`config.mk`:
```
export PLATFORM = asap7
export DESIGN_NAME = rr_mux_81
export DESIGN_NICKNAME = d
export VERILOG_FILES = /design/src/rtl/rr_mux_81.sv
export SDC_FILE = /design/constraint.sdc
export NUM_CORES = 1
export LEC_CHECK = 0
export ABC_CLOCK_PERIOD_IN_PS = 510
export BUFFER_PORTS_ARGS = -buffer_cell BUFx3_ASAP7_75t_R
export CAP_MARGIN = 20
export CORE_UTILIZATION = 54
export CORNER = BC
export CTS_CLUSTER_SIZE = 28
export DETAILED_ROUTE_END_ITERATION = 10
export PLACE_DENSITY_LB_ADDON = 0.12
export REMOVE_ABC_BUFFERS = 1
export SLEW_MARGIN = 20
export SYNTH_ARGS = -nofsm -noshare
export SYNTH_HDL_FRONTEND = slang
export SYNTH_SLANG_ARGS = --single-unit
```
`constraint.sdc`:
```
# times in ps, capacitances in fF
create_clock -name clk -period 510 [get_ports clk]
set_clock_uncertainty 5 [all_clocks]
set_input_delay 51 -clock clk [delete_from_list [all_inputs] [get_ports clk]]
set_output_delay 51 -clock clk [all_outputs]
set_load 0.5 [all_outputs]
```
`src/rtl/rr_mux_81.sv`:
```
`default_nettype none
// ============================================================================
//  Module   : rr_mux_81
//  Brief    : 8:1 round-robin collecting multiplexer. Gathers words from eight
//             request/ack sources into one registered valid/ready output.
//  Revision : 1.0 - initial release
// ============================================================================
module rr_mux_81 #(
    parameter int WIDTH = 8
) (
    input  logic                 clk,
    input  logic                 rst,
    input  logic [7:0]           req,
    input  logic [8*WIDTH-1:0]   din,
    output logic [7:0]           ack,
    output logic                 out_valid,
    output logic [WIDTH-1:0]     out_data,
    output logic [2:0]           out_sel,
    input  logic                 out_ready
);

    localparam int c_NSRC = 8;

    typedef enum logic [0:0] {
        IDLE = 1'b0,
        HOLD = 1'b1
    } state_t;

    state_t           r_state;
    state_t           w_state_nxt;
    logic [2:0]       r_ptr;
    logic [7:0]       r_ack;
    logic [WIDTH-1:0] r_data;
    logic [2:0]       r_sel;

    logic [7:0]       w_elig;
    logic             w_any;
    logic [14:0]      w_dbl;
    logic [7:0]       w_rot;
    logic [2:0]       w_off;
    logic [2:0]       w_g;
    logic             w_grant;
    logic [WIDTH-1:0] w_ch [c_NSRC];

    // Unpack the flattened source bus into one word per channel.
    generate
        for (genvar gi = 0; gi < c_NSRC; gi++) begin : g_unpack
            assign w_ch[gi] = din[gi*WIDTH +: WIDTH];
        end
    endgenerate

    // A source acked this cycle is still presenting the word it just handed
    // over, so it is masked out until it has seen the ack.
    assign w_elig = req & ~r_ack;
    assign w_any  = |w_elig;

    // Rotate the eligible set so that bit 0 corresponds to the pointer; the
    // lowest set bit of the rotated vector is then the offset of the winner.
    assign w_dbl = {w_elig[6:0], w_elig};
    assign w_rot = w_dbl[r_ptr +: 8];

    // Priority-encode the lowest set bit of the rotated eligible vector.
    always_comb begin
        w_off = '0;
        for (int k = c_NSRC - 1; k >= 0; k--) begin
            if (w_rot[k]) begin
                w_off = 3'(k);
            end
        end
    end

    assign w_g = r_ptr + w_off;

    // Next-state and grant decision; out_ready only matters while holding.
    always_comb begin
        w_state_nxt = r_state;
        w_grant     = 1'b0;
        case (r_state)
            IDLE: begin
                if (w_any) begin
                    w_grant     = 1'b1;
                    w_state_nxt = HOLD;
                end
            end
            HOLD: begin
                if (out_ready) begin
                    if (w_any) begin
                        w_grant = 1'b1;
                    end else begin
                        w_state_nxt = IDLE;
                    end
                end
            end
            default: begin
                w_state_nxt = IDLE;
            end
        endcase
    end

    // State register.
    always_ff @(posedge clk or posedge rst) begin
        if (rst) begin
            r_state <= IDLE;
        end else begin
            r_state <= w_state_nxt;
        end
    end

    // Output word, source index, one-cycle ack pulse and round-robin pointer.
    always_ff @(posedge clk or posedge rst) begin
        if (rst) begin
            r_ptr  <= '0;
            r_ack  <= '0;
            r_data <= '0;
            r_sel  <= '0;
        end else begin
            r_ack <= '0;
            if (w_grant) begin
                r_data <= w_ch[w_g];
                r_sel  <= w_g;
                r_ack  <= 8'b1 << w_g;
                r_ptr  <= w_g + 3'd1;
            end
        end
    end

    assign ack       = r_ack;
    assign out_valid = (r_state == HOLD);
    assign out_data  = r_data;
    assign out_sel   = r_sel;

endmodule
`default_nettype wire

```
==> summary.txt, run 1 <==
Final layout
  – Syn-to-layout area delta: 22.80%
  – Filler-free cell count of the finished design: 496
  – Final #Nets: 511
  – Most frequent cells in the layout: BUFx3 (99), INVx1 (57), NAND2x1 (39)
  – Share of cells above drive strength 1: 0.3594
  – Layout fillers: 404
  – N_diodes: 0
  – Leading cell type in the layout, fill and taps excluded: BUFx3
  – Finished Core Util: 0.6884

Clocking
  – Postcts setup bufs: 0
  – CTS Hold Bufs: 0
  – CTS tree: built
  – Root Buffer: BUFx2
  – Clock Sinks: 23
  – CTS resizes: 0
  – CTS buffer count: 3
  – H-tree levels: 1
  – Worst skew pair latency: 37 ps
  – Clk slew on worst S/H paths: 31 ps
  – Clock tree buffer depth: 2

Status
  – Status: finished clean

Timing
  – RSZ-0062 raised after global routing: false
  – Fmax: 2256 MHz
  – Crit share post-route: 0.8690
  – Worst Tran Pin Value: 147.2 ps
  – Fin crit period: 443.2 ps
  – # setup viols final: 0
  – Slew Viols, Final: 0
  – WHS: 23.72 ps
  – Hold Vio Cnt, Final: 0
  – Worst slew margin: 0.5401
  – Setup TNS after final layout: 0 ps

Setup path
  – Largest stage delay, worst path: 69 ps
  – Worst setup path class: reg -> reg
  – Critical-path cell list: INVx2 > OA211x2 > OR3x2 > NAND3x1 > AO31x2 > AO21x1 > AND3x1 > FAx1 > BUFx3 > OR5x1 > NAND3x1 > AO222x2
  – Slowest CP cell: DFFASRHQNx1
  – Reg2reg end: out_data[0]
  – Critical Path RT: 530 ps
  – Bufs and invs on worst path: 2
  – CP endpoint kind: flip-flop
  – WP data arrival: 463 ps
  – Launching point of the worst reg2reg path: r_ptr[0]
  – R2R Setup Slk: 67 ps
  – Crit-path max FO: 36
  – FF-to-FF path depth: 12
  – Critical path's most frequent cell: NAND3x1
  – CP Launch Type: flip-flop
  – Crit path max-delay family: simple AND/OR/NAND/NOR gates

Yosys
  – Ys flop type: DFFASRHQNx1
  – Largest family of logic cells by synthesized area: simple AND/OR/NAND/NOR gates
  – Asr flop ratio synth: 1.000
  – Register area share after synthesis: 0.2164
  – Netlist Area Pre-Place: 40.29 sq um
  – Syn Area/Cell: 0.1192 sq um
  – Simple-gate share of the synthesized area: 0.4007
  – Netlist cell types: 37
  – Flops & latches, synth: 23
  – Most area-consuming cells after synthesis: DFFASRHQNx1 (22%), OR5x1 (9.3%), NAND2x1 (8.5%)
  – Fraction of the mapped netlist area in adder cells: 0.005067
  – Syn. warnings: 1
  – Compound-Gate Fraction of Synth Area: 0.2233
  – Top-area cell type share of the netlist area: 0.2164
  – Xor/xnor share of the synthesized area: 0.01592
  – Largest area contributor in the netlist: DFFASRHQNx1
  – Cells after Synth: 338

Floorplanning
  – Starting density of the core: 0.5606
  – Rows: 31
  – Die Width: 10.64 microns
  – Top Ports: 95
  – Die ar.: 113.1 sq um
  – Core footprint: 71.86 sq um
  – Die H: 10.64 microns

Placement
  – PortBufs: 94
  – Hpwl dp: 729.2 microns
  – Dpl cells: 492
  – GP Congestion: 0.5941

Drt
  – Routed Antenna Nets: 0
  – Vias/cell: 7.337
  – M3 routed WL: 476 microns
  – Via count: 3,639
  – DR DRC count: 0
  – Routed len/inst: 1.942 microns
  – WL M2: 307 microns
  – DRT Wirelength: 963 microns
  – TritonRoute pass-1 iters: 4
  – Iter 0 DRT Violations: 108
  – Highest routed layer: M5
  – M4 Routed Length: 123 microns

Worst hold path
  – WHS Endpoint: out_valid
  – WHS Path Cells: 3
  – Worst hold start: out_ready
  – Hold WC Path Type: in -> reg

Job
  – Max-Cap Viols: 0

GRT
  – First-pass GRT wire length: 1567 microns
  – Vias in the first global route: 3,581
  – Grt ovf: 0
  – GR Util All Layers: 0.1043
  – Largest net degree at the start of global routing: 37
==> how the worst max path moves through the flow <==
stage / startpoint / to / slack (ps) / cells after the start
floorplan: r_ptr[0] / out_data[0] / -447 / 12
global placement: r_ptr[2] / out_data[5] / 86 / 13
detailed placement: r_ptr[0] / out_data[5] / 82 / 12
global route: r_ptr[0] / out_data[1] / 59 / 12
finish: r_ptr[0] / out_data[0] / 67 / 12
CTS: r_ptr[2] / out_data[5] / 77 / 13
==> kinds of logic (layout without fill, tap and decap cells) <==
group	after synthesis	after routing
and+or+nand+nor	153	153
buffers and inverters	89	163
AOI/OAI and AO/OA	67	67
DFF	23	23
xor gates and xnor gates	4	4
adders and majority gates	1	1
other	1	23
==> through the flow <==
stage                     area, sq um  worst slack, ps
after floorplan                 38.32           -447.3
after global placement          48.78            86.30
after detailed placement        49.02            81.51
after CTS                       49.47            76.71
after global routing            49.47            59.32
final                           49.47            66.82
==> tightest hold or removal path, cell delays in order <==
cell and delay (ps):
BUFx3 11, INVx1 5, AO21x1 14
==> cell usage after synthesis (6+ instances only) <==
cell / n
DFFASRHQNx1: 23
OA21x2: 6
AND4x1: 6
OAI21x1: 7
AOI211x1: 8
OA211x2: 6
NOR2x1: 6
INVx1: 57
OR5x1: 32
NAND2x1: 39
AO222x2: 8
OR3x1: 10
NAND3x1: 21
BUFx3: 6
AO32x1: 16
AND2x2: 16
AND3x1: 15
BUFx2: 15
AO21x1: 6
==> metal layers <==
layer  GRT usage  up-vias
M2        0.2172     1874
M6             0        0
M5       0.03638        0
M3        0.2176      308
M7             0        -
M4       0.03570       60
M1             -     1397
==> flip-flops by register name, summed over array words and instances, names as in the netlist <==
register / cells
ack: 8
out_data: 8
out_sel: 3
r_ptr: 3
out_valid: 1
==> area by class of cell <==
class | instances | area, sq um | share of cell area
flip-flops and latches | 23 | 8.719 | 0.1762
well taps | 62 | 1.808 | 0.03655
multi-input cells | 225 | 25.98 | 0.5252
inverters | 59 | 2.610 | 0.05276
clock buffers | 4 | 0.4520 | 0.009136
repair buffers | 100 | 8.894 | 0.1798
tie cells | 23 | 1.006 | 0.02034
Power of run 1 is left out: the tool's default activity adds up to more than one toggle a clock period on the data nets, which glitch-free logic cannot reach.
==> inputs of run 2 (changes only) <==
--- a/config.mk
+++ b/config.mk
@@ -8,11 +8,12 @@
 export ABC_CLOCK_PERIOD_IN_PS = 510
 export BUFFER_PORTS_ARGS = -buffer_cell BUFx3_ASAP7_75t_R
 export CAP_MARGIN = 20
+export CORE_MARGIN = 1.5
 export CORE_UTILIZATION = 54
 export CORNER = BC
 export CTS_CLUSTER_SIZE = 28
 export DETAILED_ROUTE_END_ITERATION = 10
-export PLACE_DENSITY_LB_ADDON = 0.12
+export PLACE_DENSITY = 0.83
 export REMOVE_ABC_BUFFERS = 1
 export SLEW_MARGIN = 20
 export SYNTH_ARGS = -nofsm -noshare
==> run 2 against run 1 <==
- critical path depth rose by 2
- via count grew 0.77%
- final cell count down 0.20%
==> summary.txt, run 2 (synthesized netlist as in run 1, its figures left out) <==
GRT
  – GR Util All Layers: 0.08907 (was 0.1043)
  – First-pass GRT wire length: 1636 microns (was 1567 microns)
  – Vias in the first global route: 3,447 (was 3,581)
  – Grt ovf: 0 (unchanged)
  – Largest net degree at the start of global routing: 37 (unchanged)

Drt
  – Routed Antenna Nets: 0 (unchanged)
  – Vias/cell: 7.408 (was 7.337)
  – DR DRC count: 0 (unchanged)
  – TritonRoute pass-1 iters: 4 (unchanged)
  – Routed len/inst: 2.040 microns (was 1.942 microns)
  – Iter 0 DRT Violations: 113 (was 108)
  – Via count: 3,667 (was 3,639)
  – DRT Wirelength: 1010 microns (was 963 microns)

Final layout
  – Finished Core Util: 0.6859 (was 0.6884)
  – Most frequent cells in the layout: BUFx3 (98), INVx1 (57), NAND2x1 (39) (was BUFx3 (99), INVx1 (57), NAND2x1 (39))
  – N_diodes: 0 (unchanged)
  – Share of cells above drive strength 1: 0.3580 (was 0.3594)
  – Final #Nets: 510 (was 511)
  – Leading cell type in the layout, fill and taps excluded: BUFx3 (unchanged)
  – Syn-to-layout area delta: 22.37% (was 22.80%)

Clocking
  – Clk slew on worst S/H paths: 29 ps (was 31 ps)
  – Clock tree buffer depth: 2 (unchanged)
  – CTS buffer count: 3 (unchanged)
  – H-tree levels: 1 (unchanged)
  – Clock Sinks: 23 (unchanged)
  – CTS Hold Bufs: 0 (unchanged)
  – Root Buffer: BUFx2 (unchanged)
  – Worst skew pair latency: 36 ps (was 37 ps)
  – Postcts setup bufs: 0 (unchanged)
  – CTS resizes: 0 (unchanged)
  – CTS tree: built (unchanged)

Setup path
  – Critical Path RT: 531 ps (was 530 ps)
  – Worst setup path class: reg -> reg (unchanged)
  – WP data arrival: 474 ps (was 463 ps)
  – Launching point of the worst reg2reg path: r_ptr[0] (unchanged)
  – Crit-path max FO: 34 (was 36)
  – CP endpoint kind: flip-flop (unchanged)
  – CP startpoint: r_ptr[0] (unchanged)
  – CP Launch Type: flip-flop (unchanged)

Placement
  – GP Congestion: 0.5747 (was 0.5941)
  – Pre-CTS WS: 70.78 ps (was 81.51 ps)
  – PortBufs: 94 (unchanged)
  – Hpwl dp: 790.4 microns (was 729.2 microns)

Timing
  – Hold Vio Cnt, Final: 0 (unchanged)
  – Crit share post-route: 0.8874 (was 0.8690)
  – Final WS setup: 57.43 ps (was 66.82 ps)
  – Worst slew margin: 0.5578 (was 0.5401)
  – Fin crit period: 452.6 ps (was 443.2 ps)
  – # setup viols final: 0 (unchanged)
  – Worst Tran Pin Value: 141.5 ps (was 147.2 ps)
  – Fmax: 2210 MHz (was 2256 MHz)
  – Slew Viols, Final: 0 (unchanged)
  – RSZ-0062 raised after global routing: false (unchanged)

Status
  – Status: finished clean (unchanged)

Worst hold path
  – Worst hold start: out_ready (unchanged)
  – Hold WC Path Type: in -> reg (unchanged)

Floorplanning
  – Rows: 31 (unchanged)
  – Top Ports: 95 (unchanged)
  – Starting density of the core: 0.5606 (unchanged)
  – Die H: 11.64 microns (was 10.64 microns)
  – Core footprint: 71.86 sq um (unchanged)
  – Die Width: 11.64 microns (was 10.64 microns)
  – Die ar.: 135.4 sq um (was 113.1 sq um)

Job
  – Max-Cap Viols: 0 (unchanged)
==> run 2: cell count changes in the layout (fill, tap and decap cells not counted), sizes merged <==
cell | previous run | this run
BUF | 104 | 103
==> run 2: worst max-delay path, stage by stage, from the launching register on <==
cell	delay (ps)
DFFASRHQNx1	76
INVx2	32
OA211x2	40
OR3x2	29
NAND3x1	16
AO31x2	29
AO21x1	17
AND3x1	23
FAx1	40
INVx1	12
BUFx3	37
NAND2x1	10
AO32x1	26
NAND3x1	14
AO222x2	20
==> run 2: area by class of cell <==
type / instances / area [sq um]
inverters: 59 / 2.610
well taps: 62 / 1.808
clock buffers: 4 / 0.4520
fillers: 385 / 22.57
repair buffers: 99 / 8.719
flip-flops and latches: 23 / 8.719
tie cells: 23 / 1.006
multi-input cells: 225 / 25.98
==> run 2: worst paths after layout <==
kind                                    end  slack [ps]  depth (start not counted)
worst max-delay path            out_data[2]          57                         14
worst min register to register   out_sel[2]          44                          2
worst max register to register  out_data[2]          57                         14
worst min-delay path              out_valid          23                          3
max in group asynchronous       out_data[6]         437                          2
min in group asynchronous        out_sel[0]          37                          2
==> run 2: metrics by stage <==
stage,instances,area (sq um),TNS [ps],hold WS (ps)
after floorplan,330,38.32,-5268,41.69
after global placement,490,48.70,0,43.20
after detailed placement,491,48.84,0,43.58
after CTS,495,49.30,0,23.79
after global routing,495,49.30,0,22.38
final,495,49.30,0,23.48
==> run 2: metal layers <==
layer	wire [microns]	share of wire	GRT usage	vias up
M5	57	0.056	0.03487	0
M3	485	0.48	0.1751	350
M2	315	0.31	0.1868	1863
M6	0	0	0	0
M1	-	-	-	1395
M7	0	0	0	-
M4	151	0.15	0.03850	59
Power of run 2 is left out for the same reason.
==> inputs of run 3 (changes only) <==
--- a/config.mk
+++ b/config.mk
@@ -6,14 +6,14 @@
 export NUM_CORES = 1
 export LEC_CHECK = 0
 export ABC_CLOCK_PERIOD_IN_PS = 510
-export BUFFER_PORTS_ARGS = -buffer_cell BUFx3_ASAP7_75t_R
 export CAP_MARGIN = 20
 export CORE_MARGIN = 1.5
-export CORE_UTILIZATION = 54
+export CORE_UTILIZATION = 64
 export CORNER = BC
 export CTS_CLUSTER_SIZE = 28
 export DETAILED_ROUTE_END_ITERATION = 10
-export PLACE_DENSITY = 0.83
+export DONT_BUFFER_PORTS = 1
+export PLACE_DENSITY = 0.82
 export REMOVE_ABC_BUFFERS = 1
 export SLEW_MARGIN = 20
 export SYNTH_ARGS = -nofsm -noshare
==> run 3 against run 2 <==
- core utilization rose by 0.31 points
- non-clock buffer count fell by 92
- worst setup slack improved by 6.3 ps
- sequential share of layout area rose by 3.5 points
- final cell count fell by 20%
- critical path depth fell by 1
- critical path type unchanged
==> summary.txt, run 3 (synthesized netlist as in run 1, its figures left out) <==
Floorplanning
  – Die ar.: 119.5 sq um (was 135.4 sq um)
  – Starting density of the core: 0.6759 (was 0.5606)
  – Top Ports: 95 (unchanged)
  – Die Width: 10.93 microns (was 11.64 microns)
  – Die H: 10.93 microns (was 11.64 microns)
  – Core footprint: 59.60 sq um (was 71.86 sq um)
  – Rows: 28 (was 31)

Drt
  – DRT Wirelength: 947 microns (was 1010 microns)
  – Routed Antenna Nets: 0 (unchanged)
  – Iter 0 DRT Violations: 93 (was 113)
  – Vias/cell: 8.297 (was 7.408)
  – Routed len/inst: 2.385 microns (was 2.040 microns)
  – Via count: 3,294 (was 3,667)
  – DR DRC count: 0 (unchanged)
  – TritonRoute pass-1 iters: 4 (unchanged)

Setup path
  – WP data arrival: 467 ps (was 474 ps)
  – CP Launch Type: flip-flop (unchanged)
  – Worst setup path class: reg -> reg (unchanged)
  – R2R Setup Slk: 64 ps (was 57 ps)
  – Critical Path RT: 531 ps (about the same)
  – CP endpoint kind: flip-flop (unchanged)
  – Crit-path max FO: 36 (was 34)

Clocking
  – Clk slew on worst S/H paths: 30 ps (was 29 ps)
  – CTS buffer count: 3 (unchanged)
  – Postcts setup bufs: 0 (unchanged)
  – CTS Hold Bufs: 0 (unchanged)
  – Clock tree buffer depth: 2 (unchanged)
  – Worst skew pair latency: 37 ps (was 36 ps)
  – CTS tree: built (unchanged)
  – Root Buffer: BUFx2 (unchanged)
  – Clock Sinks: 23 (unchanged)
  – CTS resizes: 0 (unchanged)
  – H-tree levels: 1 (unchanged)

Placement
  – DP Area: 40.62 sq um (was 48.84 sq um)
  – GP Congestion: 0.5795 (was 0.5747)
  – Dpl cells: 393 (was 491)
  – PortBufs: 0 (was 94)
  – Hpwl dp: 727.8 microns (was 790.4 microns)

Final layout
  – N_diodes: 0 (unchanged)
  – Leading cell type in the layout, fill and taps excluded: INVx1 (was BUFx3)
  – Footprint of the multi-input gates: 25.98 sq um (unchanged)
  – Filler-free cell count of the finished design: 397 (was 495)
  – Register Area: 8.719 sq um (unchanged)
  – Final #Nets: 418 (was 510)
  – Most frequent cells in the layout: INVx1 (57), NAND2x1 (39), OR5x1 (32) (was BUFx3 (98), INVx1 (57), NAND2x1 (39))
  – Layout fillers: 343 (was 385)
  – Share of cells above drive strength 1: 0.1848 (was 0.3580)
  – Fin area: 41.07 sq um (was 49.30 sq um)
  – Syn-to-layout area delta: 1.953% (was 22.37%)

Timing
  – Crit share post-route: 0.8749 (was 0.8874)
  – Worst Tran Pin Value: 143.7 ps (was 141.5 ps)
  – Worst slew margin: 0.5509 (was 0.5578)
  – Fmax: 2241 MHz (was 2210 MHz)
  – Slew Viols, Final: 0 (unchanged)
  – RSZ-0062 raised after global routing: false (unchanged)
  – WHS: 9.675 ps (was 23.48 ps)
  – Fin crit period: 446.2 ps (was 452.6 ps)
  – Hold Vio Cnt, Final: 0 (unchanged)
  – # setup viols final: 0 (unchanged)

Status
  – Status: finished clean (unchanged)

GRT
  – First-pass GRT wire length: 1463 microns (was 1636 microns)
  – Grt ovf: 0 (unchanged)
  – Largest net degree at the start of global routing: 37 (unchanged)
  – GR Util All Layers: 0.09208 (was 0.08907)
  – Vias in the first global route: 3,005 (was 3,447)

Job
  – Max-Cap Viols: 0 (unchanged)

Worst hold path
  – Hold WC Path Type: in -> reg (unchanged)
run 3: cell count changes in the layout (fill, tap and decap cells not counted):
cell and delta:
BUFx3 -92
run 3: metrics by stage:
| step | util | worst slack (ps) | setup TNS, ps |
|---|---|---|---|
| floorplan | - | -447.3 | -5268 |
| global route | 0.6891 | 54.76 | 0 |
| CTS | 0.6891 | 68.73 | 0 |
| global placement | 0.6791 | 77.05 | 0 |
| detailed placement | 0.6815 | 73.15 | 0 |
| finish | 0.6891 | 63.78 | 0 |
run 3: metal layers:
metal	wire length (microns)	track usage	vias to the layer above	share of wire
M4	150	0.04131	60	0.16
M1	-	-	1211	-
M5	65	0.03787	0	0.069
M6	0	0	0	0
M3	442	0.1857	342	0.47
M7	0	0	-	0
M2	288	0.1836	1681	0.30
run 3: final timing paths:
kind                            startpoint     endpoint  depth (start not counted)
worst max register to register    r_ptr[2]  out_data[6]                         13
worst max-delay path              r_ptr[2]  out_data[6]                         13
worst min-delay path             out_ready    out_valid                          2
worst min register to register  out_sel[2]   out_sel[2]                          2
min in group asynchronous              rst   out_sel[2]                          1
max in group asynchronous              rst     r_ptr[2]                          1
run 3: area by class of cell:
cell class | instances | share of cell area
Tie cell | 23 | 0.02449
Multi-Input combinational cell | 225 | 0.6326
Tap cell | 56 | 0.03976
Clock buffer | 4 | 0.01100
Sequential cell | 23 | 0.2123
Timing Repair Buffer | 7 | 0.01633
Inverter | 59 | 0.06354
run 3: worst max-delay path, cell delays in order (launching register included):
cell and delay [ps]:
DFFASRHQNx1 74, BUFx3 30, NAND3x1 10, OA211x2 28, OR3x1 29, NAND3x1 16, AO31x2 28, AO21x1 17
AND3x1 23, FAx1 40, BUFx3 37, OR5x1 45, NAND3x1 13, AO222x2 20
Power of run 3 is left out for the same reason.
